The PDK used here is ASAP7 with modified .lib files: the timing, capacitance and power values were changed, while the .lef, .gds and wire RC files are unchanged. All results below are for the modified .lib, and differ from what the original PDK gives.

--- src/rtl/mux_2_to_1_rr_arbiter.sv ---
// Round-robin arbiter that time-shares a registered 2:1 mux between two requesters.
// Each grant lasts at most HOLD_CYCLES cycles and ends early if its requester drops out.
module mux_2_to_1_rr_arbiter #(
    parameter int DATA_W      = 3,
    parameter int HOLD_CYCLES = 4,
    parameter int CNT_W       = 8
) (
    input  logic              clk,
    input  logic              rst,
    input  logic              req0,
    input  logic              req1,
    input  logic [DATA_W-1:0] d0,
    input  logic [DATA_W-1:0] d1,
    output logic              gnt0,
    output logic              gnt1,
    output logic              sel,
    output logic [DATA_W-1:0] M,
    output logic              valid,
    output logic              done,
    output logic [CNT_W-1:0]  grant_cnt0,
    output logic [CNT_W-1:0]  grant_cnt1
);

    localparam int HOLD_W = (HOLD_CYCLES > 1) ? $clog2(HOLD_CYCLES) : 1;

    typedef enum logic [1:0] {IDLE, GNT0, GNT1} state_t;

    state_t              r_state;
    state_t              w_nextState;
    state_t              w_choice;
    logic [HOLD_W-1:0]   r_hold;
    logic                r_last;
    logic                r_sel;
    logic                r_done;
    logic                r_valid;
    logic [DATA_W-1:0]   r_m;
    logic [CNT_W-1:0]    r_cnt0;
    logic [CNT_W-1:0]    r_cnt1;
    logic                w_tenureEnd;
    logic                w_lastNext;
    logic                w_load;

    assign w_tenureEnd = ((r_state == GNT0) && ((r_hold == '0) || !req0)) ||
                         ((r_state == GNT1) && ((r_hold == '0) || !req1));

    // The pointer seen by Choose already reflects the tenure that ends on this edge.
    assign w_lastNext = w_tenureEnd ? (r_state == GNT1) : r_last;

    always_comb begin
        w_choice = IDLE;
        if (req0 && req1)
            w_choice = w_lastNext ? GNT0 : GNT1;
        else if (req0)
            w_choice = GNT0;
        else if (req1)
            w_choice = GNT1;
    end

    always_comb begin
        w_nextState = r_state;
        w_load      = 1'b0;
        if ((r_state == IDLE) || w_tenureEnd) begin
            w_nextState = w_choice;
            w_load      = (w_choice != IDLE);
        end
    end

    always_ff @(posedge clk or posedge rst) begin
        if (rst) begin
            r_state <= IDLE;
            r_hold  <= '0;
            r_last  <= 1'b1;
            r_sel   <= 1'b0;
            r_done  <= 1'b0;
            r_cnt0  <= '0;
            r_cnt1  <= '0;
        end else begin
            r_state <= w_nextState;
            r_last  <= w_lastNext;
            r_done  <= w_tenureEnd;
            if (w_load) begin
                r_hold <= HOLD_W'(HOLD_CYCLES - 1);
                r_sel  <= (w_nextState == GNT1);
                if ((w_nextState == GNT0) && (r_cnt0 != '1))
                    r_cnt0 <= r_cnt0 + CNT_W'(1);
                if ((w_nextState == GNT1) && (r_cnt1 != '1))
                    r_cnt1 <= r_cnt1 + CNT_W'(1);
            end else if ((r_state != IDLE) && !w_tenureEnd) begin
                r_hold <= r_hold - HOLD_W'(1);
            end
        end
    end

    // Mux output lags the grant by one cycle; M is frozen while idle.
    always_ff @(posedge clk or posedge rst) begin
        if (rst) begin
            r_valid <= 1'b0;
            r_m     <= '0;
        end else begin
            r_valid <= (r_state != IDLE);
            if (r_state != IDLE)
                r_m <= r_sel ? d1 : d0;
        end
    end

    assign gnt0       = (r_state == GNT0);
    assign gnt1       = (r_state == GNT1);
    assign sel        = r_sel;
    assign M          = r_m;
    assign valid      = r_valid;
    assign done       = r_done;
    assign grant_cnt0 = r_cnt0;
    assign grant_cnt1 = r_cnt1;

endmodule

--- config.mk ---
export PLATFORM = asap7
export DESIGN_NAME = mux_2_to_1_rr_arbiter
export DESIGN_NICKNAME = d
export VERILOG_FILES = /design/src/rtl/mux_2_to_1_rr_arbiter.sv
export SDC_FILE = /design/constraint.sdc
export NUM_CORES = 1
export LEC_CHECK = 0
export BC_NLDM_LIB_FILES = /design/modified/asap7sc7p5t_AO_RVT_FF_nldm_211120.lib /design/modified/asap7sc7p5t_INVBUF_RVT_FF_nldm_220122.lib /design/modified/asap7sc7p5t_OA_RVT_FF_nldm_211120.lib /design/modified/asap7sc7p5t_SIMPLE_RVT_FF_nldm_211120.lib /design/modified/asap7sc7p5t_SEQ_RVT_FF_nldm_220123.lib
export CORE_AREA = 0.5 0.5 7.2 9.1
export CORNER = BC
export DETAILED_ROUTE_END_ITERATION = 8
export DIE_AREA = 0 0 7.7 9.6
export DONT_BUFFER_PORTS = 1
export PLACE_DENSITY = 0.6
export SETUP_SLACK_MARGIN = 50.0
export SLEW_MARGIN = 20
export SYNTH_ARGS = -nofsm -noshare
export SYNTH_HDL_FRONTEND = slang
export SYNTH_SLANG_ARGS = --single-unit
--- constraint.sdc ---
# times in ps, capacitances in fF
create_clock -name clk -period 300 [get_ports clk]
set_input_delay 60 -clock clk [delete_from_list [all_inputs] [get_ports clk]]
set_output_delay 60 -clock clk [all_outputs]
set_load 3 [all_outputs]
--- asap7_excerpts/config.mk ---
# From asap7/config.mk (excerpt)
# The design's config.mk overrides what is set with ?=.
export DONT_USE_CELLS          = *x1p*_ASAP7* *xp*_ASAP7*
export DONT_USE_CELLS          += SDF* ICG*
export PLACE_DENSITY ?= 0.60
export MIN_ROUTING_LAYER       ?= M2
export MIN_CLK_ROUTING_LAYER   ?= M4
export MAX_ROUTING_LAYER       ?= M7
--- asap7_excerpts/tech.lef ---
# From asap7/lef/asap7_tech_1x_201209.lef (excerpt)
LAYER M1
  TYPE ROUTING ;
  DIRECTION VERTICAL ;
  PITCH 0.036 ;
  WIDTH 0.018 ;
END M1
LAYER M2
  TYPE ROUTING ;
  DIRECTION HORIZONTAL ;
  WIDTH 0.018 ;
  PITCH 0.045 0.036 ;
END M2
LAYER M3
  TYPE ROUTING ;
  DIRECTION VERTICAL ;
  PITCH 0.036 ;
  WIDTH 0.018 ;
END M3
LAYER M4
  TYPE ROUTING ;
  DIRECTION HORIZONTAL ;
  PITCH 0.048 ;
  WIDTH 0.024 ;
END M4
LAYER M5
  TYPE ROUTING ;
  DIRECTION VERTICAL ;
  PITCH 0.048 ;
  WIDTH 0.024 ;
END M5
LAYER M6
  TYPE ROUTING ;
  DIRECTION HORIZONTAL ;
  PITCH 0.064 ;
  WIDTH 0.032 ;
END M6
LAYER M7
  TYPE ROUTING ;
  DIRECTION VERTICAL ;
  PITCH 0.064 ;
  WIDTH 0.032 ;
  TYPE ROUTING ;
  DIRECTION VERTICAL ;
END M7
# From asap7/lef/asap7sc7p5t_28_R_1x_220121a.lef (excerpt)
SITE asap7sc7p5t
  CLASS CORE ;
  SIZE 0.054 BY 0.270 ;
END asap7sc7p5t
--- asap7_excerpts/setRC.tcl ---
# From asap7/setRC.tcl (excerpt)
# Resistance in kohm and capacitance in fF, per um of wire. Final timing uses extracted values instead.
set_layer_rc -layer M2 -resistance 4.62311E-02 -capacitance 1.84542E-01
set_layer_rc -layer M3 -resistance 3.63251E-02 -capacitance 1.53955E-01
set_layer_rc -layer M4 -resistance 2.03083E-02 -capacitance 1.89434E-01
set_layer_rc -layer M5 -resistance 1.93005E-02 -capacitance 1.71593E-01
set_layer_rc -layer M6 -resistance 1.18619E-02 -capacitance 1.76146E-01
set_layer_rc -layer M7 -resistance 1.25311E-02 -capacitance 1.47030E-01
set_wire_rc -signal -resistance 3.23151E-02 -capacitance 1.73323E-01
set_wire_rc -clock -resistance 5.13971E-02 -capacitance 1.44549E-01
--- asap7_excerpts/modified/cells.lib ---
/* modified .lib (not the original values) */
/* Excerpt of the modified library that the flow read. It holds, for a selection of cell families,
   the type with the most instances after synthesis of the first run. Some cells of the worst setup
   path after synthesis of the first run are included. Some of that path's arcs have their delay
   table, with only the index points near the path's slews and loads. Where several tables fit an
   arc's edges, the slowest sets its delay; tables that set no delay on this path are left out. The
   other tables are samples, cut to their first index points. Units and nominal conditions, the same
   in each file, are given once. Everything else is left out. */
/* /design/modified/asap7sc7p5t_AO_RVT_FF_nldm_211120.lib (modified) */
library (asap7sc7p5t_AO_RVT_FF_nldm_211120) {
  delay_model : table_lookup;
  capacitive_load_unit (1,ff);
  leakage_power_unit : "1pW";
  time_unit : "1ps";
  voltage_unit : "1V";
  input_threshold_pct_fall : 50;
  input_threshold_pct_rise : 50;
  nom_voltage : 0.77;
  output_threshold_pct_fall : 50;
  output_threshold_pct_rise : 50;
  slew_lower_threshold_pct_fall : 10;
  slew_lower_threshold_pct_rise : 10;
  slew_upper_threshold_pct_fall : 90;
  slew_upper_threshold_pct_rise : 90;
  lu_table_template (delay_template_7x7_x1) {
    variable_1 : input_net_transition;
    variable_2 : total_output_net_capacitance;
  }
  cell (AO22x2_ASAP7_75t_R) {
    area : 0.1458;
    pin (Y) {
      direction : output;
      function : "(A1 * A2) + (B1 * B2)";
      timing () {
        related_pin : "A2";
        timing_sense : positive_unate;
        timing_type : combinational;
        when : "(A1 * !B1 * B2)";
        cell_fall (delay_template_7x7_x1) {
          index_1 ("10, 20");
          index_2 ("2.88, 5.76");
          values ( \
            "26.743, 31.731", \
            "29.4461, 34.4137" \
          );
        }
      }
    }
    pin (A1) {
      direction : input;
      capacitance : 0.61852;
    }
    pin (A2) {
      direction : input;
      capacitance : 0.672238;
    }
    pin (B1) {
      direction : input;
      capacitance : 0.658131;
    }
    pin (B2) {
      direction : input;
      capacitance : 0.700667;
    }
  }
  cell (AOI21x1_ASAP7_75t_R) {
    area : 0.11664;
    leakage_power () {
      value : 131.692;
    }
    pin (Y) {
      direction : output;
      function : "(!A1 * !B) + (!A2 * !B)";
    }
    pin (A1) {
      direction : input;
      capacitance : 1.33897;
    }
    pin (A2) {
      direction : input;
      capacitance : 1.17695;
    }
    pin (B) {
      direction : input;
      capacitance : 1.34095;
    }
  }
}
/* /design/modified/asap7sc7p5t_INVBUF_RVT_FF_nldm_220122.lib (modified) */
library (asap7sc7p5t_INVBUF_RVT_FF_nldm_211120) {
  lu_table_template (delay_template_7x7_x1) {
    variable_1 : input_net_transition;
    variable_2 : total_output_net_capacitance;
  }
  power_lut_template (power_template_7x7_x1) {
    variable_1 : input_transition_time;
    variable_2 : total_output_net_capacitance;
  }
  cell (BUFx2_ASAP7_75t_R) {
    area : 0.0729;
    leakage_power () {
      value : 186.134;
    }
    pin (Y) {
      direction : output;
      function : "A";
      timing () {
        related_pin : "A";
        timing_sense : positive_unate;
        timing_type : combinational;
        cell_rise (delay_template_7x7_x1) {
          index_1 ("5, 10");
          index_2 ("1.44, 2.88");
          values ( \
            "11.0364, 13.0254", \
            "12.3625, 14.3464" \
          );
        }
      }
    }
    pin (A) {
      direction : input;
      capacitance : 0.519338;
    }
  }
  cell (INVx1_ASAP7_75t_R) {
    area : 0.04374;
    leakage_power () {
      value : 44.6842;
    }
    pin (Y) {
      direction : output;
      function : "!A";
      timing () {
        related_pin : "A";
        timing_sense : negative_unate;
        timing_type : combinational;
        cell_rise (delay_template_7x7_x1) {
          index_1 ("5, 10");
          index_2 ("0.72, 1.44, 2.88");
          values ( \
            "6.33211, 8.73981, 13.4545", \
            "8.13408, 10.7901, 15.4835" \
          );
        }
      }
      internal_power () {
        related_pin : "A";
        rise_power (power_template_7x7_x1) {
          index_1 ("5, 10");
          index_2 ("0.72, 1.44, 2.88");
          values ( \
            "0.188898, 0.194547, 0.199183", \
            "0.181876, 0.185276, 0.188718" \
          );
        }
      }
    }
    pin (A) {
      direction : input;
      capacitance : 0.622182;
    }
  }
}
/* /design/modified/asap7sc7p5t_OA_RVT_FF_nldm_211120.lib (modified) */
library (asap7sc7p5t_OA_RVT_FF_nldm_211120) {
  lu_table_template (delay_template_7x7_x1) {
    variable_1 : input_net_transition;
    variable_2 : total_output_net_capacitance;
  }
  cell (OA211x2_ASAP7_75t_R) {
    area : 0.11664;
    pin (Y) {
      direction : output;
      function : "(A1 * B * C) + (A2 * B * C)";
      timing () {
        related_pin : "A2";
        timing_sense : positive_unate;
        timing_type : combinational;
        cell_fall (delay_template_7x7_x1) {
          index_1 ("10, 20");
          index_2 ("2.88, 5.76");
          values ( \
            "18.704, 21.9357", \
            "20.8762, 24.0725" \
          );
        }
      }
    }
    pin (A1) {
      direction : input;
      capacitance : 0.627753;
    }
    pin (A2) {
      direction : input;
      capacitance : 0.661686;
    }
    pin (B) {
      direction : input;
      capacitance : 0.50694;
    }
    pin (C) {
      direction : input;
      capacitance : 0.518823;
    }
  }
  cell (OA21x2_ASAP7_75t_R) {
    area : 0.10206;
    leakage_power () {
      value : 248.625;
    }
    pin (Y) {
      direction : output;
      function : "(A1 * B) + (A2 * B)";
    }
    pin (A1) {
      direction : input;
      capacitance : 0.717294;
    }
    pin (A2) {
      direction : input;
      capacitance : 0.752248;
    }
    pin (B) {
      direction : input;
      capacitance : 0.738132;
    }
  }
}
/* /design/modified/asap7sc7p5t_SIMPLE_RVT_FF_nldm_211120.lib (modified) */
library (asap7sc7p5t_SIMPLE_RVT_FF_nldm_250407) {
  lu_table_template (delay_template_7x7) {
    variable_1 : input_net_transition;
    variable_2 : total_output_net_capacitance;
  }
  power_lut_template (power_template_7x7) {
    variable_1 : input_transition_time;
    variable_2 : total_output_net_capacitance;
  }
  cell (AND2x2_ASAP7_75t_R) {
    area : 0.08748;
    cell_leakage_power : 116.979;
    leakage_power () {
      value : 116.979;
    }
    pin (Y) {
      direction : output;
      function : "(A * B)";
    }
    pin (A) {
      direction : input;
      capacitance : 0.63339;
    }
    pin (B) {
      direction : input;
      capacitance : 0.646252;
    }
  }
  cell (AND2x4_ASAP7_75t_R) {
    area : 0.1458;
    pin (Y) {
      direction : output;
      function : "(A * B)";
      timing () {
        related_pin : "A";
        timing_sense : positive_unate;
        timing_type : combinational;
        cell_fall (delay_template_7x7) {
          index_1 ("40, 80");
          index_2 ("2.88, 5.76");
          values ( \
            "31.7006, 34.7321", \
            "41.1459, 44.4074" \
          );
        }
      }
    }
    pin (A) {
      direction : input;
      capacitance : 1.26368;
    }
    pin (B) {
      direction : input;
      capacitance : 1.21778;
    }
  }
  cell (NAND2x1_ASAP7_75t_R) {
    area : 0.08748;
    cell_leakage_power : 111.725;
    leakage_power () {
      value : 111.725;
    }
    pin (Y) {
      direction : output;
      function : "(!A) + (!B)";
      timing () {
        related_pin : "A";
        timing_sense : negative_unate;
        timing_type : combinational;
        cell_rise (delay_template_7x7) {
          index_1 ("5, 10, 20");
          index_2 ("0.72, 1.44, 2.88");
          values ( \
            "8.60798, 10.8305, 15.1507", \
            "10.4273, 12.6631, 17.0127", \
            "13.6467, 16.3069, 20.828" \
          );
        }
      }
    }
    pin (A) {
      direction : input;
      capacitance : 1.14372;
    }
    pin (B) {
      direction : input;
      capacitance : 1.14538;
    }
  }
  cell (NOR2x1_ASAP7_75t_R) {
    area : 0.08748;
    cell_leakage_power : 50.9189;
    leakage_power () {
      value : 50.9189;
    }
    pin (Y) {
      direction : output;
      function : "(!A * !B)";
    }
    pin (A) {
      direction : input;
      capacitance : 1.13302;
    }
    pin (B) {
      direction : input;
      capacitance : 1.14836;
    }
  }
  cell (NOR3x2_ASAP7_75t_R) {
    area : 0.2916;
    pin (Y) {
      direction : output;
      function : "(!A * !B * !C)";
      timing () {
        related_pin : "C";
        timing_sense : negative_unate;
        timing_type : combinational;
        cell_rise (delay_template_7x7) {
          index_1 ("10, 20");
          index_2 ("2.88, 5.76");
          values ( \
            "14.906, 19.6814", \
            "17.0168, 22.0492" \
          );
        }
      }
    }
    pin (A) {
      direction : input;
      capacitance : 3.01649;
    }
    pin (B) {
      direction : input;
      capacitance : 2.94886;
    }
    pin (C) {
      direction : input;
      capacitance : 2.73716;
    }
  }
  cell (OR3x1_ASAP7_75t_R) {
    area : 0.08748;
    cell_leakage_power : 104.114;
    leakage_power () {
      value : 104.114;
    }
    pin (Y) {
      direction : output;
      function : "(A) + (B) + (C)";
      timing () {
        related_pin : "A";
        timing_sense : positive_unate;
        timing_type : combinational;
        cell_rise (delay_template_7x7) {
          index_1 ("5, 10, 20");
          index_2 ("0.72, 1.44");
          values ( \
            "9.3864, 11.3421", \
            "10.7087, 12.6669", \
            "12.5148, 14.5012" \
          );
        }
      }
    }
    pin (A) {
      direction : input;
      capacitance : 0.568715;
    }
    pin (B) {
      direction : input;
      capacitance : 0.533473;
    }
    pin (C) {
      direction : input;
      capacitance : 0.562253;
    }
  }
  cell (TIEHIx1_ASAP7_75t_R) {
    area : 0.04374;
    cell_leakage_power : 1.427;
    leakage_power () {
      value : 1.427;
    }
    pin (H) {
      direction : output;
      function : "1";
    }
  }
  cell (XNOR2x1_ASAP7_75t_R) {
    area : 0.17496;
    pin (Y) {
      direction : output;
      function : "(A * B) + (!A * !B)";
      timing () {
        related_pin : "B";
        timing_sense : positive_unate;
        timing_type : combinational;
        when : "A";
        cell_rise (delay_template_7x7) {
          index_1 ("10, 20, 40");
          index_2 ("0.72, 1.44, 2.88");
          values ( \
            "10.8257, 11.8493, 13.5949", \
            "12.0483, 13.0827, 14.8422", \
            "13.859, 14.9131, 16.7094" \
          );
        }
      }
    }
    pin (A) {
      direction : input;
      capacitance : 1.3786;
    }
    pin (B) {
      direction : input;
      capacitance : 1.39338;
    }
  }
  cell (XNOR2x2_ASAP7_75t_R) {
    area : 0.16038;
    cell_leakage_power : 250.071;
    leakage_power () {
      value : 250.071;
    }
    pin (Y) {
      direction : output;
      function : "(A * B) + (!A * !B)";
      internal_power () {
        related_pin : "B";
        rise_power (power_template_7x7) {
          index_1 ("5, 10");
          index_2 ("1.44, 2.88, 5.76");
          values ( \
            "1.65283, 1.67891, 1.70105", \
            "1.63704, 1.66156, 1.68505" \
          );
        }
      }
    }
    pin (A) {
      direction : input;
      capacitance : 0.887437;
    }
    pin (B) {
      direction : input;
      capacitance : 0.831759;
    }
  }
}
/* /design/modified/asap7sc7p5t_SEQ_RVT_FF_nldm_220123.lib (modified) */
library (asap7sc7p5t_SEQ_RVT_FF_nldm_220123) {
  lu_table_template (delay_template_7x7) {
    variable_1 : input_net_transition;
    variable_2 : total_output_net_capacitance;
  }
  power_lut_template (passive_power_template_7x1) {
    variable_1 : input_transition_time;
  }
  cell (DFFASRHQNx1_ASAP7_75t_R) {
    area : 0.37908;
    leakage_power () {
      value : 297.447;
    }
    pin (QN) {
      direction : output;
      function : "IQN";
      timing () {
        related_pin : "CLK";
        timing_sense : non_unate;
        timing_type : rising_edge;
        cell_fall (delay_template_7x7) {
          index_1 ("5, 10, 20");
          index_2 ("2.88, 5.76");
          values ( \
            "57.5106, 69.3596", \
            "59.4022, 71.2476", \
            "62.8519, 74.6979" \
          );
        }
      }
    }
    pin (CLK) {
      direction : input;
      capacitance : 0.588688;
      internal_power () {
        when : "(!D * !RESETN * !SETN * !QN)";
        rise_power (passive_power_template_7x1) {
          index_1 ("5, 10, 20");
          values ( \
            "0.317775, 0.313177, 0.308723" \
          );
        }
      }
    }
    pin (D) {
      direction : input;
      capacitance : 0.729412;
    }
    pin (RESETN) {
      direction : input;
      capacitance : 0.939404;
    }
    pin (SETN) {
      direction : input;
      capacitance : 1.36242;
    }
    ff (IQN,IQNN) {
      clear : "!SETN";
      clocked_on : "CLK";
      next_state : "!D";
      preset : "!RESETN";
    }
  }
}
# results with the modified .lib
Use of the excerpt's cells after synthesis of the first run --
Instances and area:
- INVx1 | number 31, total area 1.356 um2
- DFFASRHQNx1 | number 27, total area 10.235 um2
- NOR2x1 | number 11, total area 0.962 um2
- XNOR2x2 | number 8, total area 1.283 um2
- OA21x2 | number 6, total area 0.612 um2
- AND2x2 | number 6, total area 0.525 um2
- NAND2x1 | number 5, total area 0.437 um2
- AOI21x1 | number 4, total area 0.467 um2
- OR3x1 | number 4, total area 0.350 um2
- BUFx2 | number 3, total area 0.219 um2
- XNOR2x1 | number 2, total area 0.350 um2
- OA211x2 | number 2, total area 0.233 um2
- NOR3x2 | number 1, total area 0.292 um2
- AND2x4 | number 1, total area 0.146 um2
- AO22x2 | number 1, total area 0.146 um2
- TIEHIx1 | number 1, total area 0.044 um2
- types not in the excerpt (18) | number 36, total area 3.878 um2
- all cells | number 149, total area 21.535 um2

Cell delays on the worst setup path before layout of the first run --
No wires, ideal clock.
Start of the path: path type flip-flop to flip-flop, launch clock arrival 0.0 ps
Arc by arc:
- DFFASRHQNx1 | timing arc CLK to QN, transitions rise to fall, input transition 0.0 ps, load capacitance 4.10 fF, cell delay 60.6 ps, arrival at the output 60.6 ps
- AND2x4 | timing arc A to Y, transitions fall to fall, input transition 40.1 ps, load capacitance 4.56 fF, cell delay 33.5 ps, arrival at the output 94.1 ps
- OA211x2 | timing arc A2 to Y, transitions fall to fall, input transition 13.3 ps, load capacitance 3.19 fF, cell delay 19.8 ps, arrival at the output 113.9 ps
- AO22x2 | timing arc A2 to Y, transitions fall to fall, input transition 11.1 ps, load capacitance 3.27 fF, cell delay 27.7 ps, arrival at the output 141.6 ps
- NOR3x2 | timing arc C to Y, transitions fall to rise, input transition 15.4 ps, load capacitance 5.38 fF, cell delay 20.3 ps, arrival at the output 161.9 ps
- AND4x2 | timing arc D to Y, transitions rise to rise, input transition 28.6 ps, load capacitance 1.38 fF, cell delay 37.1 ps, arrival at the output 199.0 ps
- XNOR2x1 | timing arc B to Y, transitions rise to rise, input transition 15.7 ps, load capacitance 0.73 fF, cell delay 11.5 ps, arrival at the output 210.6 ps
At the end point: arrival time 210.6 ps, data required time 281.4 ps, slack 70.8 ps

# results with the modified .lib
==> reports/metrics.csv, run 1 <==
stage,metric,value,unit
clock_network,Clock Pin Slew Worst Setup and Hold Paths,34,ps
die,Die ar.,73.9,um2
run_status,status,completed,
cells_and_area,area of the multi-input gates,9.45,um2
yosys,"Async S/R FF share, synth",100,%
cells_and_area,Area growth syn-to-layout,15.0,%
clock_network,"Clk Latency, worst-skew pair",35,ps
place,hpwl dp,287,um
yosys,Syn Area/Cell,0.145,um2
pwr,Leak Pwr,20.3,nW
yosys,Synth top area share,47.5,%
cells_and_area,most frequent cells in the layout,"31 x INVx1, 27 x DFFASRHQNx1, 27 x TIEHIx1",
global_routing,gr usage total,6.30,%
clock_network,H-Tree Depth,1,
routing,Remaining DRCs,0,
clock_network,Bufs on Longest Clock Path,2,
sta,period utilisation layout,81.5,%
yosys,synthesized area,21.5,um2
yosys,"top cells by area, synth","DFFASRHQNx1 48%, INVx1 6.3%, XNOR2x2 6.0%",
clock_network,Post-CTS Resized,0,
pwr,PD cells,7270,nW/um2
sta,min Tclk post-route,244,ps
setup_path,CP top delay family,simple AND/OR/NAND/NOR gates,
clock_network,hold buffer count at CTS,0,
pwr,worst vdd ir,1.98,mV
sta,Fmax achieved,4.09,GHz
place,Placed Cells,236,
yosys,top_reg_cell synth,DFFASRHQNx1,
global_routing,largest net degree at the start of global routing,20,
setup_path,CP Launch Type,flop,
setup_path,cell count along the critical path,6,
die,Die H,9.60,um
sta,PnR worst setup slack,55.6,ps
yosys,Seq cells post-synth,27,
routing,via count,1352,
setup_path,RR Endpoint,grant_cnt1[3]$_DFFE_PP0P_,
clock_network,clk sinks,27,
yosys,post-synth top area cell,DFFASRHQNx1,
cells_and_area,fillers,309,
clock_network,CTS tree,built,
routing,Via density,5.63,
cells_and_area,Final Util,44.5,%
yosys,count of different cell masters after synthesis,34,
setup_path,kind of critical path,reg -> reg,
clock_network,CTS Root Cell,BUFx2,
routing,Detailed Route Iter0 Violations,47,
clock_network,CTS Buf Count,3,
clock_network,Post-CTS Setup Repair Bufs,0,
sta,Total Neg Setup Slack,0,ps
die,io pins,34,
setup_path,CP max stage delay,73,ps
sta,RSZ-0062 raised after global routing,no,
routing,TritonRoute pass-1 iters,4,
global_routing,global-route wire length before repair,581,um
global_routing,vias in the first global route,1341,
yosys,"Seq/Total Area, Yosys",47.5,%
sta,endpoints failing hold,0,
cells_and_area,Antenna Cells,0,
routing,wire per inst,1.48,um
global_routing,GRT overflow,0,
die,Initial Util,38.7,%
setup_path,WP data arrival,264,ps
setup_path,"Slowest-stage cell, CP",DFFASRHQNx1,
die,die width,7.70,um
hold_path,Hold Path Class,in -> async,
setup_path,Critical Path RT,320,ps
sta,Worst Max-Slew Pin Slew,78.0,ps
setup_path,R2R Setup Slk,56,ps
setup_path,RR Startpoint,r_hold[1]$_DFFE_PP0P_,
sta,Setup Viol. Count Final,0,
setup_path,CP endpoint kind,flop,
setup_path,R2R depth,6,
job,# Max-Cap Violations,0,
cells_and_area,share of cells above drive strength 1,25.3,%
setup_path,CP Cell Sequence,"AND2x4, OA211x2, AO22x2, NOR3x2, AND4x2, XNOR2x1",
sta,Max-slew headroom,75.6,%
yosys,YS warnings,1,
routing,total wire length,354,um
cells_and_area,FF+latch area,10.2,um2
yosys,Syn Inst Count,149,
place,DP Worst Slack,62.6,ps
sta,Worst Skew,4.02,ps
sta,Final Max Slew Viols,0,
cells_and_area,final std cells w/o fill,240,
routing,remaining antenna violation count,0,
place,GPL Wtd Cong,0.541,
place,number of port buffers,0,
setup_path,Worst Path Buf+Inv,0,
cells_and_area,final net count,189,
setup_path,Worst Path Max Fanout,7,
cells_and_area,"commonest non-fill, non-tap cell in the layout",INVx1,
die,row cnt,31,
die,core area,55.6,um2
[cells in the mapped netlist (2+ instances only)]
master and n:
AND2x2 6, AND3x1 5, AND4x2 2, AO21x1 4
AO221x1 3, AOI21x1 4, BUFx2 3, DFFASRHQNx1 27
INVx1 31, NAND2x1 5, NOR2x1 11, OA211x2 2
OA21x2 6, OAI21x1 4, OR2x2 3, OR3x1 4
OR3x2 2, OR4x1 3, XNOR2x1 2, XNOR2x2 8
[metrics by stage]
stage                     total power, W  cell area [um2]  hold slack, ps
after global placement          0.000115             24.4            45.7
after global routing            0.000186             24.8            15.3
after floorplan                 0.000114             22.7            43.5
after CTS                       0.000180             24.8            17.5
final                           0.000180             24.8            16.1
after detailed placement        0.000115             24.4            46.8
[routing by layer]
metal | wire, um | global-route usage (%) | up-vias
M7 | 0 | 0 | -
M6 | 0 | 0 | 0
M5 | 23 | 2.72 | 0
M4 | 30 | 1.84 | 24
M3 | 184 | 13.7 | 81
M2 | 116 | 12.4 | 741
M1 | - | - | 506
[state kept, by name, indices dropped and copies added, names as in the netlist]
signal	count
grant_cnt0	8
r_state	2
r_last	1
sel	1
done	1
M	3
grant_cnt1	8
r_hold	2
valid	1
[layout make-up]
| cell class | instances | share of cell area, % |
|---|---|---|
| Clock buffer | 3 | 0.883 |
| Clock inverter | 1 | 0.412 |
| Inverter | 33 | 6.07 |
| Multi-Input combinational cell | 84 | 38.2 |
| Sequential cell | 27 | 41.3 |
| Tap cell | 62 | 7.30 |
| Tie cell | 27 | 4.77 |
| Timing Repair Buffer | 3 | 1.06 |
[worst max path at each step]
stage,slack (ps),endpoint,start
after floorplan,71,grant_cnt1[5]$_DFFE_PP0P_,r_hold[1]$_DFFE_PP0P_
after global placement,68,grant_cnt1[3]$_DFFE_PP0P_,r_hold[1]$_DFFE_PP0P_
after detailed placement,63,grant_cnt1[3]$_DFFE_PP0P_,r_hold[1]$_DFFE_PP0P_
after CTS,55,grant_cnt1[3]$_DFFE_PP0P_,r_hold[1]$_DFFE_PP0P_
after global routing,51,grant_cnt1[3]$_DFFE_PP0P_,r_hold[1]$_DFFE_PP0P_
final,56,grant_cnt1[3]$_DFFE_PP0P_,r_hold[1]$_DFFE_PP0P_
[cell families after synthesis]
| kind of cell | share of synthesized area [%] |
|---|---|
| AO/OA/AOI/OAI | 14.6 |
| XOR/XNOR | 7.58 |
| buffers and inverters | 8.40 |
| flip-flops | 47.5 |
| other | 0.203 |
| AND/OR/NAND/NOR | 21.7 |
[report_power, final]
group          leakage (nW)   total, W  internal (W)  switching (W)
sequential             5.12  0.0000990     0.0000988    0.000000202
combinational          14.8  0.0000132    0.00000322     0.00000995
clock                 0.391  0.0000677     0.0000185      0.0000492
total                  20.3   0.000180      0.000121      0.0000593
Note: power is estimated with default switching activity, not from simulation.
==> run 2, diff against run 1 <==
- ABC_AREA: unset -> 1
- CORE_AREA: 0.5 0.5 7.2 9.1 -> 0.5 0.5 7.5 9.4
- DIE_AREA: 0 0 7.7 9.6 -> 0 0 8 9.9
- clock period: 300 -> 240 ps (I/O delays scaled with it)
# results with the modified .lib
==> run 2 against run 1 <==
Effect of this change:
- non-clock buffer count increased by 36
- routed wire length increased by 19%
- flip-flop and latch count unchanged
- via count increased by 18%
- global-route usage increased by 0.60 points
- critical endpoint is now grant_cnt0[6]$_DFFE_PP0P_
- die area increased by 7.1%
- fmax increased by 24%
- clock skew decreased by 0.57 ps
==> reports/metrics.csv, run 2 <==
stage,metric,value,unit,change
yosys,count of different cell masters after synthesis,23,,was 34
yosys,top_reg_cell synth,DFFASRHQNx1,,unchanged
sta,endpoints failing hold,0,,unchanged
yosys,post-synth top area cell,DFFASRHQNx1,,unchanged
clock_network,clk sinks,27,,unchanged
job,# Max-Cap Violations,0,,unchanged
sta,Total Neg Setup Slack,0,ps,unchanged
cells_and_area,FF+latch area,10.2,um2,unchanged
yosys,Seq cells post-synth,27,,unchanged
sta,Final Max Slew Viols,0,,unchanged
clock_network,CTS Root Cell,BUFx2,,unchanged
sta,min Tclk post-route,198,ps,was 244 ps
setup_path,WP data arrival,217,ps,was 264 ps
cells_and_area,share of cells above drive strength 1,36.7,%,was 25.3%
clock_network,Clock Pin Slew Worst Setup and Hold Paths,33,ps,was 34 ps
cells_and_area,most frequent cells in the layout,"36 x BUFx3, 35 x OAI21x1, 27 x DFFASRHQNx1, 27 x TIEHIx1, 25 x INVx1",,"was 31 x INVx1, 27 x DFFASRHQNx1, 27 x TIEHIx1"
routing,total wire length,423,um,was 354 um
sta,Setup Viol. Count Final,0,,unchanged
yosys,synthesized area,23.3,um2,was 21.5 um2
sta,Worst Skew,3.45,ps,was 4.02 ps
cells_and_area,fillers,321,,was 309
clock_network,CTS Buf Count,3,,unchanged
place,GPL Wtd Cong,0.565,,was 0.541
die,core area,59.7,um2,was 55.6 um2
sta,period utilisation layout,82.4,%,was 81.5%
cells_and_area,Antenna Cells,0,,unchanged
routing,Detailed Route Iter0 Violations,33,,was 47
setup_path,Worst Path Max Fanout,5,,was 7
global_routing,largest net degree at the start of global routing,18,,was 20
die,Initial Util,39.1,%,was 38.7%
global_routing,gr usage total,6.90,%,was 6.30%
yosys,"top cells by area, synth","DFFASRHQNx1 44%, OAI21x1 18%, XOR2x2 6.9%",,"was DFFASRHQNx1 48%, INVx1 6.3%, XNOR2x2 6.0%"
global_routing,GR Util M4,2.92,%,was 1.84%
global_routing,gr busiest metal,M3,,unchanged
yosys,"top cells by count, synth","35 x OAI21x1, 31 x INVx1, 27 x DFFASRHQNx1",,"was 31 x INVx1, 27 x DFFASRHQNx1, 11 x NOR2x1"
global_routing,GRT overflow,0,,unchanged
clock_network,"Clk Latency, worst-skew pair",34,ps,was 35 ps
yosys,cell with the most instances after synthesis,OAI21x1,,was INVx1
cells_and_area,area of the multi-input gates,11.4,um2,was 9.45 um2
cells_and_area,"commonest non-fill, non-tap cell in the layout",BUFx3,,was INVx1
sta,Worst Max-Slew Pin Slew,102,ps,was 78.0 ps
place,hpwl dp,333,um,was 287 um
yosys,Synth top area share,43.9,%,was 47.5%
place,number of port buffers,0,,unchanged
run_status,status,completed,,unchanged
routing,wire per inst,1.44,um,was 1.48 um
die,Die H,9.90,um,was 9.60 um
global_routing,M3 GRT Util,15.3,%,was 13.7%
setup_path,CP Launch Type,flop,,unchanged
yosys,YS warnings,1,,unchanged
yosys,"Async S/R FF share, synth",100,%,unchanged
routing,via count,1598,,was 1352
hold_path,Hold Path Class,in -> async,,unchanged
sta,PnR worst setup slack,42.3,ps,was 55.6 ps
pwr,worst vdd ir,5.87,mV,was 1.98 mV
setup_path,kind of critical path,reg -> reg,,unchanged
setup_path,CP max stage delay,61,ps,was 73 ps
die,row cnt,32,,was 31
global_routing,M2 usage,12.6,%,was 12.4%
clock_network,H-Tree Depth,1,,unchanged
sta,Max-slew headroom,68.2,%,was 75.6%
die,die width,8,um,was 7.70 um
setup_path,"Slowest-stage cell, CP",DFFASRHQNx1,,unchanged
yosys,"Seq/Total Area, Yosys",43.9,%,was 47.5%
clock_network,Bufs on Longest Clock Path,2,,unchanged
yosys,Syn Inst Count,163,,was 149
routing,Via density,5.45,,was 5.63
yosys,Syn Area/Cell,0.143,um2,was 0.145 um2
place,DP Worst Slack,30.4,ps,was 62.6 ps
sta,Fmax achieved,5.06,GHz,was 4.09 GHz
die,Die ar.,79.2,um2,was 73.9 um2
clock_network,CTS tree,built,,unchanged
routing,remaining antenna violation count,0,,unchanged
sta,RSZ-0062 raised after global routing,yes,,was no
die,io pins,34,,unchanged
setup_path,CP Cell Sequence,"INVx2, OA21x2, OAI22x1, NOR2x2, NOR2x2, OAI21x1, BUFx3, OAI21x1",,"was AND2x4, OA211x2, AO22x2, NOR3x2, AND4x2, XNOR2x1"
pwr,"Power, Total",0.00121,W,was 0.000180 W
setup_path,Critical Path RT,260,ps,was 320 ps
cells_and_area,final net count,240,,was 189
global_routing,vias in the first global route,1507,,was 1341
routing,Remaining DRCs,0,,unchanged
global_routing,global-route wire length before repair,689,um,was 581 um
pwr,PD cells,39900,nW/um2,was 7270 nW/um2
pwr,Leak Pwr,27.6,nW,was 20.3 nW
routing,TritonRoute pass-1 iters,4,,unchanged
cells_and_area,Area growth syn-to-layout,30.1,%,was 15.0%
setup_path,CP endpoint kind,flop,,unchanged
cells_and_area,Final Util,50.8,%,was 44.5%
run 2: cell types whose count changed in the layout (fill, tap and decap cells not counted), sizes merged, moves of 6 or more:
cell	previous run	this run
AND2	7	0
AND3	7	0
BUF	6	42
NAND2	5	11
OAI21	4	35
XNOR2	10	2
XOR2	0	11
run 2: metal layers:
layer	share of wire [%]	wire length (um)	vias up
M7	0	0	-
M6	0	0	0
M5	4.3	18	0
M4	9.7	41	20
M3	55	234	82
M2	30	129	880
M1	-	-	616
run 2: logic make-up after synthesis:
kind of cell	share of synthesized area, %
compound gates	26.1
xor+xnor	9.00
buf+inv	8.00
flops	43.9
other cells	0.188
simple gates	12.9
run 2: repair_timing:
| action | 4_1_cts | 5_1_grt |
|---|---|---|
| setup buffers | 22 | 12 |
| endpoints found under the setup margin | 19 | 19 |
| pin swaps | 5 | 8 |
| resized for setup | 6 | 3 |
| hold buffers | 0 | 0 |
run 2: through the flow:
| step | area, um2 | cells | hold WS, ps |
|---|---|---|---|
| global route | 30.4 | 293 | 11.1 |
| floorplan | 24.7 | 189 | 42.5 |
| finish | 30.4 | 293 | 11.5 |
| global placement | 26.7 | 255 | 43.4 |
| CTS | 29.2 | 281 | 12.4 |
| detailed placement | 26.7 | 255 | 43.9 |
run 2: layout make-up:
class	instances	area share (%)
Multi-Input combinational cell	97	37.7
Sequential cell	27	33.7
Timing Repair Buffer	39	11.8
Tap cell	64	6.15
Inverter	35	5.76
Tie cell	27	3.89
Clock buffer	3	0.720
Clock inverter	1	0.240
run 2: power by group:
| part | internal [W] | total [W] | switching [W] |
|---|---|---|---|
| sequential | 0.000244 | 0.000284 | 0.0000396 |
| combinational | 0.000404 | 0.000847 | 0.000443 |
| clock | 0.0000214 | 0.0000803 | 0.0000589 |
run 2: critical path, delay by kind of cell (launching register included):
kind	cells	cell delay [ps]
simple gates	2	36
compound gates	4	53
flops	1	61
buf+inv	2	30
run 2: worst paths after layout:
path	from	endpoint	slack [ps]	cells after the start
setup / recovery	r_hold[0]$_DFFE_PP0P_	grant_cnt0[6]$_DFFE_PP0P_	42	8
hold / removal	rst	grant_cnt0[1]$_DFFE_PP0P_	11	1
setup reg to reg	r_hold[0]$_DFFE_PP0P_	grant_cnt0[6]$_DFFE_PP0P_	42	8
hold reg to reg	grant_cnt0[7]$_DFFE_PP0P_	grant_cnt0[7]$_DFFE_PP0P_	47	1
max in group asynchronous	rst	r_state[1]$_DFF_PP0_	167	2
min in group clk	req1	r_last$_DFF_PP1_	13	2
==> run 3, diff against run 2 <==
- PLACE_DENSITY: 0.6 -> 0.62
- clock period: 240 -> 164 ps (I/O delays scaled with it)
# results with the modified .lib
==> run 3 against run 2 <==
Effect of this change:
- the run now ends with setup timing unresolved
- count of clock-buffer cells in the layout unchanged
- flip-flop and latch count unchanged
- critical path depth down 1
- die area unchanged
- final cell count up 18%
- largest power group unchanged
- first-iteration DRC count down 42%
- fmax up 3.9%
==> reports/metrics.csv, run 3 (same netlist as run 2, synthesis figures left out) <==
stage,metric,value,unit,change
routing,TritonRoute pass-1 iters,2,,was 4
clock_network,CTS Root Cell,BUFx2,,unchanged
routing,total wire length,455,um,was 423 um
hold_path,hold path cells,2,,
setup_path,CP Launch Type,flop,,unchanged
sta,period utilisation layout,116,%,was 82.4%
setup_path,CP top delay family,simple AND/OR/NAND/NOR gates,,was flip-flops
run_status,failing checks,setup timing,,
setup_path,cell count along the critical path,7,,was 8
sta,Worst Skew,4.41,ps,was 3.45 ps
clock_network,CTS Buf Count,3,,unchanged
setup_path,"Slowest-stage cell, CP",DFFASRHQNx1,,unchanged
routing,via count,1765,,was 1598
die,row cnt,32,,unchanged
cells_and_area,most frequent cells in the layout,"74 x BUFx3, 35 x OAI21x1, 27 x DFFASRHQNx1, 27 x TIEHIx1, 16 x INVx2",,"was 36 x BUFx3, 35 x OAI21x1, 27 x DFFASRHQNx1, 27 x TIEHIx1, 25 x INVx1"
routing,Detailed Route Iter0 Violations,19,,was 33
cells_and_area,final net count,292,,was 240
global_routing,gr usage total,7.45,%,was 6.90%
job,# Max-Cap Violations,0,,unchanged
sta,PnR worst setup slack,-26.2,ps,was 42.3 ps
setup_path,kind of critical path,reg -> reg,,unchanged
sta,Final Hold Slack,2.38,ps,was 11.5 ps
setup_path,Critical Path RT,184,ps,was 260 ps
routing,wire per inst,1.32,um,was 1.44 um
sta,Max-slew headroom,73.7,%,was 68.2%
die,io pins,34,,unchanged
sta,RSZ-0062 raised after global routing,yes,,unchanged
run_status,status,finished with violations,,was completed
sta,min Tclk post-route,190,ps,was 198 ps
routing,Remaining DRCs,0,,unchanged
pwr,worst vdd ir,11.3,mV,was 5.87 mV
sta,Final Max Slew Viols,0,,unchanged
place,number of port buffers,0,,unchanged
sta,Fmax achieved,5.26,GHz,was 5.06 GHz
pwr,"Power, Total",0.00211,W,was 0.00121 W
die,die width,8,um,unchanged
global_routing,global-route wire length before repair,759,um,was 689 um
die,Die H,9.90,um,unchanged
clock_network,"Clk Latency, worst-skew pair",35,ps,was 34 ps
pwr,Leak Pwr,41.4,nW,was 27.6 nW
global_routing,vias in the first global route,1777,,was 1507
clock_network,H-Tree Depth,1,,unchanged
place,GPL Wtd Cong,0.532,,was 0.565
cells_and_area,final std cells w/o fill,345,,was 293
setup_path,CP Cell Sequence,"NOR2x1, NAND2x1, NOR2x1, NAND2x1, NOR2x1, XOR2x2, OAI21x1",,"was INVx2, OA21x2, OAI22x1, NOR2x2, NOR2x2, OAI21x1, BUFx3, OAI21x1"
die,Initial Util,39.1,%,unchanged
clock_network,CTS tree,built,,unchanged
hold_path,Hold Path Class,in -> reg,,was in -> async
die,core area,59.7,um2,unchanged
sta,Worst Max-Slew Pin Slew,84.1,ps,was 102 ps
setup_path,Most Frequent Cell on Critical Path,NOR2x1,,
place,Placed Cells,306,,was 255
setup_path,Worst Path Buf+Inv,0,,was 2
cells_and_area,share of cells above drive strength 1,56.2,%,was 36.7%
clock_network,clk sinks,27,,unchanged
setup_path,CP endpoint kind,flop,,unchanged
clock_network,Bufs on Longest Clock Path,2,,unchanged
cells_and_area,Antenna Cells,0,,unchanged
routing,Via density,5.12,,was 5.45
cells_and_area,"commonest non-fill, non-tap cell in the layout",BUFx3,,unchanged
place,hpwl dp,346,um,was 333 um
routing,remaining antenna violation count,0,,unchanged
setup_path,R2R depth,7,,was 8
global_routing,largest net degree at the start of global routing,19,,was 18
pwr,PD cells,58000,nW/um2,was 39900 nW/um2
setup_path,CP max stage delay,60,ps,was 61 ps
setup_path,Worst Path Max Fanout,3,,was 5
sta,endpoints failing hold,0,,unchanged
global_routing,GRT overflow,0,,unchanged
cells_and_area,Final Util,60.8,%,was 50.8%
clock_network,Clock Pin Slew Worst Setup and Hold Paths,34,ps,was 33 ps
setup_path,WP data arrival,210,ps,was 217 ps
cells_and_area,Area growth syn-to-layout,55.7,%,was 30.1%
sta,Setup Viol. Count Final,27,,was 0
die,Die ar.,79.2,um2,unchanged
-- run 3: changes by cell type in the layout (fill, tap and decap cells not counted), moves of 3 or more --
cell,change
INVx4,+8
INVx1,-20
INVx5,+3
BUFx6f,+11
INVx2,+9
BUFx3,+38
-- run 3: power breakdown --
group,switching [W],internal (W),total (W)
sequential,0.0000561,0.000358,0.000414
clock,0.0000862,0.0000313,0.000118
combinational,0.000736,0.000840,0.00158
-- run 3: what timing repair did --
item / 4_1_cts / 5_1_grt
hold buffers: 1 / 1
setup endpoints to repair: 51 / 51
pin swaps: 11 / 2
resized for setup: 50 / 5
setup buffers: 21 / 12
endpoints found under the hold margin: 16 / 2
-- run 3: layer usage --
metal	GRT usage, %	vias to the layer above	routed length (um)
M7	0	-	0
M6	0	0	0
M5	2.31	0	17
M4	1.64	23	26
M3	18.4	63	271
M2	13.3	959	140
M1	-	720	-
-- run 3: worst register-to-register path: cells and delay by family, from the launching register on --
kind             cells  stage delay [ps]
flip-flops           1               60
AO/OA/AOI/OAI        1                6
AND/OR/NAND/NOR      5               94
XOR/XNOR             1               16
-- run 3: final timing paths --
path                                      startpoint                         to  slack, ps
max                        grant_cnt0[0]$_DFFE_PP0P_  grant_cnt0[6]$_DFFE_PP0P_        -26
min                                            d1[1]           M[1]$_DFFE_PP0P_          2
max reg2reg                grant_cnt0[0]$_DFFE_PP0P_  grant_cnt0[6]$_DFFE_PP0P_        -26
min reg2reg                    r_hold[1]$_DFFE_PP0P_      r_hold[1]$_DFFE_PP0P_         56
max in group asynchronous                        rst             done$_DFF_PP0_         99
min in group asynchronous                        rst           M[1]$_DFFE_PP0P_          9
-- run 3: cell type report --
| cell class | count | area (um2) |
|---|---|---|
| clock buffers | 3 | 0.219 |
| clock inverters | 1 | 0.0729 |
| fillers | 333 | 23.4 |
| inverters | 35 | 2.41 |
| multi-input cells | 97 | 11.6 |
| flip-flops and latches | 27 | 10.2 |
| well taps | 64 | 1.87 |
| tie cells | 27 | 1.18 |
| repair buffers | 91 | 8.78 |
-- run 3: per-stage QoR --
stage	worst slack (ps)	area, um2	setup TNS, ps
floorplan	-50.2	25.0	-820
global route	-33.4	36.3	-634
global placement	-21.0	31.5	-274
detailed placement	-21.2	31.5	-288
CTS	-26.5	35.1	-435
finish	-26.2	36.3	-461
